--- src/rtl/pp_reduce_seq.sv ---
// Sequential carry-save reducer: sums NUM_PP signed 2N-bit partial products, PP_PER_CYCLE per cycle.
// Optional sticky output over the final sum LSBs is enabled by defining PP_REDUCE_STICKY_EN.
`timescale 1ns/1ps

module pp_reduce_seq #(
  parameter int unsigned N            = 24,
  parameter int unsigned NUM_PP       = 13,
  parameter int unsigned PP_PER_CYCLE = 4,
  parameter int unsigned STICKY_LSBS  = 22
) (
  input  logic                    clk,
  input  logic                    rst_n,
  input  logic                    in_valid,
  output logic                    in_ready,
  input  logic [NUM_PP*2*N-1:0]   pp_array_flat,
  output logic                    out_valid,
  input  logic                    out_ready,
  output logic [2*N-1:0]          sum
`ifdef PP_REDUCE_STICKY_EN
  ,
  output logic                    sticky
`endif
);

  localparam int unsigned W     = 2 * N;
  localparam int unsigned K     = PP_PER_CYCLE;
  localparam int unsigned G     = (NUM_PP + K - 1) / K;
  localparam int unsigned CNT_W = (G > 1) ? $clog2(G) : 1;
  localparam int unsigned IN_W  = NUM_PP * W;
  localparam int unsigned PAD_W = G * K * W;

  localparam logic [1:0] ST_IDLE    = 2'd0;
  localparam logic [1:0] ST_ACCUM   = 2'd1;
  localparam logic [1:0] ST_RESOLVE = 2'd2;
  localparam logic [1:0] ST_DONE    = 2'd3;

  // Elaboration-time parameter range checks
  if (PP_PER_CYCLE < 1 || PP_PER_CYCLE > NUM_PP) begin : g_bad_k
    $error("pp_reduce_seq: PP_PER_CYCLE out of range");
  end
  if (STICKY_LSBS < 1 || STICKY_LSBS > W) begin : g_bad_sticky
    $error("pp_reduce_seq: STICKY_LSBS out of range");
  end

  logic [1:0]       r_state;
  logic [1:0]       w_state_nxt;
  logic             w_accept;
  logic             w_in_ready;
  logic             w_last;
  logic [IN_W-1:0]  r_pp;
  logic [PAD_W-1:0] w_pp_pad;
  logic [K*W-1:0]   w_grp;
  logic [W-1:0]     r_s;
  logic [W-1:0]     r_c;
  logic [CNT_W-1:0] r_cnt;
  logic [W-1:0]     w_s_nxt;
  logic [W-1:0]     w_c_nxt;
  logic [W-1:0]     w_s_t;
  logic [W-1:0]     w_s_v;
  logic [W-1:0]     w_c_v;
  logic [W-1:0]     w_p_v;
  logic [W-1:0]     w_sum_res;
  logic [W-1:0]     r_sum;
  logic             r_out_valid;

  // State register
  always_ff @(posedge clk or negedge rst_n) begin
    if (!rst_n) begin
      r_state <= ST_IDLE;
    end else begin
      r_state <= w_state_nxt;
    end
  end

  // Next-state and handshake decode
  always_comb begin
    w_state_nxt = r_state;
    w_accept    = 1'b0;
    w_in_ready  = 1'b0;
    w_last      = (r_cnt == CNT_W'(G - 1));
    case (r_state)
      ST_IDLE: begin
        w_in_ready = 1'b1;
        if (in_valid) begin
          w_accept    = 1'b1;
          w_state_nxt = ST_ACCUM;
        end
      end
      ST_ACCUM: begin
        if (w_last) begin
          w_state_nxt = ST_RESOLVE;
        end
      end
      ST_RESOLVE: begin
        w_state_nxt = ST_DONE;
      end
      ST_DONE: begin
        if (out_ready) begin
          w_in_ready = 1'b1;
          if (in_valid) begin
            w_accept    = 1'b1;
            w_state_nxt = ST_ACCUM;
          end else begin
            w_state_nxt = ST_IDLE;
          end
        end
      end
      default: begin
        w_state_nxt = ST_IDLE;
      end
    endcase
  end

  // Last group is zero-padded up to K slots
  assign w_pp_pad = PAD_W'(r_pp);

  always_comb begin
    w_grp = '0;
    for (int unsigned g = 0; g < G; g++) begin
      if (r_cnt == CNT_W'(g)) begin
        w_grp = w_pp_pad[g*K*W +: K*W];
      end
    end
  end

  // Chain of 3:2 compressors folding K products into the (S, C) pair
  always_comb begin
    w_s_v = r_s;
    w_c_v = r_c;
    w_p_v = '0;
    w_s_t = '0;
    for (int unsigned k = 0; k < K; k++) begin
      w_p_v = w_grp[k*W +: W];
      w_s_t = w_s_v ^ w_c_v ^ w_p_v;
      w_c_v = ((w_s_v & w_c_v) | (w_s_v & w_p_v) | (w_c_v & w_p_v)) << 1;
      w_s_v = w_s_t;
    end
    w_s_nxt = w_s_v;
    w_c_nxt = w_c_v;
  end

  assign w_sum_res = r_s + r_c;

  // Capture, carry-save accumulation and counter
  always_ff @(posedge clk or negedge rst_n) begin
    if (!rst_n) begin
      r_pp  <= '0;
      r_s   <= '0;
      r_c   <= '0;
      r_cnt <= '0;
    end else if (w_accept) begin
      r_pp  <= pp_array_flat;
      r_s   <= '0;
      r_c   <= '0;
      r_cnt <= '0;
    end else if (r_state == ST_ACCUM) begin
      r_s   <= w_s_nxt;
      r_c   <= w_c_nxt;
      r_cnt <= r_cnt + CNT_W'(1);
    end
  end

  // Result register; sum holds until the next resolve
  always_ff @(posedge clk or negedge rst_n) begin
    if (!rst_n) begin
      r_sum       <= '0;
      r_out_valid <= 1'b0;
    end else if (r_state == ST_RESOLVE) begin
      r_sum       <= w_sum_res;
      r_out_valid <= 1'b1;
    end else if (r_state == ST_DONE && out_ready) begin
      r_out_valid <= 1'b0;
    end
  end

`ifdef PP_REDUCE_STICKY_EN
  logic r_sticky;

  always_ff @(posedge clk or negedge rst_n) begin
    if (!rst_n) begin
      r_sticky <= 1'b0;
    end else if (r_state == ST_RESOLVE) begin
      r_sticky <= |w_sum_res[STICKY_LSBS-1:0];
    end
  end

  assign sticky = r_sticky;
`endif

  assign in_ready  = w_in_ready;
  assign out_valid = r_out_valid;
  assign sum       = r_sum;

endmodule
--- config.mk ---
export PLATFORM = ihp-sg13g2
export DESIGN_NAME = pp_reduce_seq
export DESIGN_NICKNAME = d
export VERILOG_FILES = /design/src/rtl/pp_reduce_seq.sv
export SDC_FILE = /design/constraint.sdc
export NUM_CORES = 2
export LEC_CHECK = 0
export BUFFER_PORTS_ARGS = -buffer_cell sg13g2_buf_1
export CAP_MARGIN = 20
export CORE_MARGIN = 25
export CORE_UTILIZATION = 62
export CTS_CLUSTER_DIAMETER = 150
export DETAILED_ROUTE_END_ITERATION = 8
export PLACE_DENSITY = 0.88
export SETUP_SLACK_MARGIN = 0.3
export SLEW_MARGIN = 20
export SYNTH_ARGS = -nofsm -noshare
export SYNTH_HDL_FRONTEND = slang
export SYNTH_SLANG_ARGS = --single-unit
export TNS_END_PERCENT = 20
--- constraint.sdc ---
create_clock -name clk -period 3.96 [get_ports clk]
set_clock_uncertainty 0.2 [all_clocks]
set_input_delay 0.396 -clock clk [delete_from_list [all_inputs] [get_ports clk]]
set_output_delay 0.396 -clock clk [all_outputs]
set_load 0.05 [all_outputs]
==> key figures <==
Cells and area
  • Commonest cells after routing, fill and taps aside: buf_1 (1,075), dfrbpq_1 (772), mux2_1 (771)
  • Layout Nets: 5,788
  • Syn-to-layout area delta: 27.44%
  • Layout cell share with drive strength beyond 1: 2.976%
  • Ant. Diodes: 0
  • Filler Cell Count: 3,566
  • Most common cell after layout, fill and taps aside: buf_1

GRT
  • Largest net degree at the start of global routing: 17
  • Initial antenna violation count: 3
  • First-pass GRT wire length: 338.3 mm
  • Overall global routing resource usage: 19.44%
  • Global route total overflow: 0
  • Vias in the first global route: 37,010

Status
  • Status: finished with violations
  • Violated checks: fanout limit

Route
  • # DRC: 0
  • Wirelength per Cell: 50.12 um
  • Routed wl Metal4: 43.13 mm
  • Initial drt markers: 5,084
  • Routed vias: 41,230
  • Antenna viol nets, final: 0
  • Drt total wl: 259.3 mm
  • WL Metal3: 95.95 mm
  • Drt first pass iters: 5
  • Vias per cell: 7.969
  • Metal2 Wirelength: 119.2 mm

Floorplanning
  • Total I/O pin count: 678
  • Site Rows: 91
  • Die area: 0.1567 mm2
  • Core ar.: 0.1187 mm2
  • Initial Utilization: 62.48%
  • Die X: 395.9 um
  • Die Span Y: 395.9 um
  • Tapcells: 0

STA
  • Final min period: 3316 ps
  • Worst slew margin: 75.72%
  • Setup violators final: 0
  • F_max: 301.6 MHz
  • Max-fanout violation count: 1
  • Worst-Margin Slew: 608.7 ps
  • Final period util: 83.73%
  • Setup TNS: 0 ps
  • Fin. Hold Viols: 0
  • RSZ-0062 raised after global routing: false
  • Fin. max-slew vios: 0

Setup path
  • Startpoint types: register
  • CP arrival: 3340 ps
  • Reg-to-Reg End: r_c[6]
  • Worst Setup End Kind: register
  • Worst reg2reg setup slack: 640 ps
  • Crit path from: r_cnt[1]
  • Worst EP required: 3980 ps
  • R2r worst-path depth: 13
  • CP Class: reg -> reg
  • Worst setup endpoint: r_c[6]
  • Worst reg2reg startpoint: r_cnt[1]
  • Critical path fanouts, max: 8

Placement
  • GPL Wtd Cong: 0.6291
  • I/O Buffers: 677
  • Dpl hpwl: 143.1 mm

Logic synthesis
  • Yosys cell types: 34
  • Syn Area/Cell: 20.08 um2
  • Yosys warning total: 1
  • #FFs+latches synth: 772
  • Synthesized netlist cell count: 3,694
  • Post-Syn Nets: 4,322
  • Mapped Area: 0.07417 mm2
  • Post-synthesis sequential area ratio: 50.99%

CTS
  • Worst skew pair latency: 360 ps
  • Clock Tree Buf Depth: 3
  • Setup Fix Bufs, Post-CTS: 0
  • Htree depth: 4
  • Clock Pin Slew Worst Setup and Hold Paths: 30 ps
  • CTS tree: built
  • Clock Root Buffer: buf_16
  • CTS Buf Count: 114
  • Clk sink count: 772
  • Post-CTS resize count: 0

Min path
  • Hold crit path type: in -> reg

Run
  • Maxcap violations: 0
## repair_timing
item | CTS | global route
hold buffers | 510 | 43
endpoints found under the hold margin | 510 | 43
setup endpoints to repair | 0 | 0
## how the worst min path moves through the flow
stage                  startpoint   endpoint  slack, ps  cells after the start
3_3_place_gp              sum[45]    sum[45]         70                      2
2_1_floorplan             r_c[47]    r_c[47]         70                      2
4_1_cts        pp_array_flat[422]  r_pp[422]     0.0006                      2
3_5_place_dp              sum[23]    sum[23]         70                      2
5_1_grt        pp_array_flat[345]  r_pp[345]       -0.1                      2
6_report       pp_array_flat[345]  r_pp[345]         60                      2
## cell families after synthesis
family	after synthesis	share of synthesized area [%]
xor+xnor	395	7.730
simple gates	751	8.039
buf+inv	335	3.718
flops	772	50.99
compound gates	622	8.195
mux	819	21.33
## per-layer routing
layer	part of all wire, %	global-route usage, %
Metal2	46	49.66
Metal3	37	26.26
Metal4	17	4.657
Metal5	0.38	0
## registers in the layout (all words and copies together), names as in the netlist
signal     flops
r_pp         624
r_s           48
sum           48
r_c           47
r_cnt          2
r_state        2
out_valid      1
## layout make-up
class                   count  area [um2]  share of cell area, %
flip-flops and latches    772       37820                  40.01
inverters                  39       212.3                 0.2246
repair buffers           1646       17040                  18.02
multi-input cells        2587       33600                  35.54
clock buffers             129        5851                  6.190
clock inverters             1       10.89                0.01152
## critical path, stage by stage, from the launching register on
cell	delay, ps
dfrbpq_1	250
buf_1	320
buf_1	330
buf_1	350
mux4_1	310
a21o_1	160
o21ai_1	100
xnor2_1	270
xnor2_1	160
xnor2_1	230
inv_1	110
o21ai_1	170
o21ai_1	120
o21ai_1	110
## through the flow
step / setup slack (ps) / utilization, % / hold WS, ps / cell area, um2 / cells
floorplan: 1721 / - / 74.41 / 74170 / 3694
global placement: 1059 / 67.08 / 69.57 / 79630 / 4491
detailed placement: 970.5 / 67.08 / 74.86 / 79630 / 4491
CTS: 933.7 / 79.03 / 0.0005551 / 93820 / 5131
global route: 492.9 / 79.63 / -0.1192 / 94530 / 5174
finish: 644.1 / 79.63 / 62.62 / 94530 / 5174
## cells in the mapped netlist
| cell | count | area share (%) |
|---|---|---|
| xor2_1 | 87 | 1.7 |
| a21o_1 | 24 | 0.41 |
| a21oi_2 | 2 | 0.039 |
| nor3_1 | 20 | 0.24 |
| nand2b_1 | 40 | 0.49 |
| a21oi_1 | 146 | 1.8 |
| mux4_1 | 48 | 2.5 |
| nor2_1 | 266 | 2.6 |
| mux2_1 | 771 | 19 |
| xnor2_1 | 308 | 6.0 |
| and2_1 | 13 | 0.16 |
| buf_2 | 58 | 0.71 |
| nand2_2 | 1 | 0.015 |
| a221oi_1 | 13 | 0.25 |
| nor2_2 | 1 | 0.015 |
| nand2_1 | 243 | 2.4 |
| o21ai_1 | 287 | 3.5 |
| nor4_1 | 6 | 0.088 |
| nand3b_1 | 3 | 0.051 |
| buf_8 | 5 | 0.16 |
| or2_1 | 14 | 0.17 |
| or4_1 | 2 | 0.039 |
| a22oi_1 | 150 | 2.2 |
| nand3_1 | 121 | 1.5 |
| dfrbpq_1 | 772 | 51 |
| buf_1 | 204 | 2.0 |
| or3_1 | 1 | 0.017 |
| buf_4 | 29 | 0.57 |
| nor2b_1 | 13 | 0.16 |
| nand4_1 | 2 | 0.029 |
| inv_1 | 39 | 0.29 |
| and3_1 | 1 | 0.017 |
| and4_1 | 2 | 0.039 |
| nor3_2 | 2 | 0.044 |
Power is not shown: default switching activity piles up to over one toggle a cycle in this logic, so the estimate is an artifact.
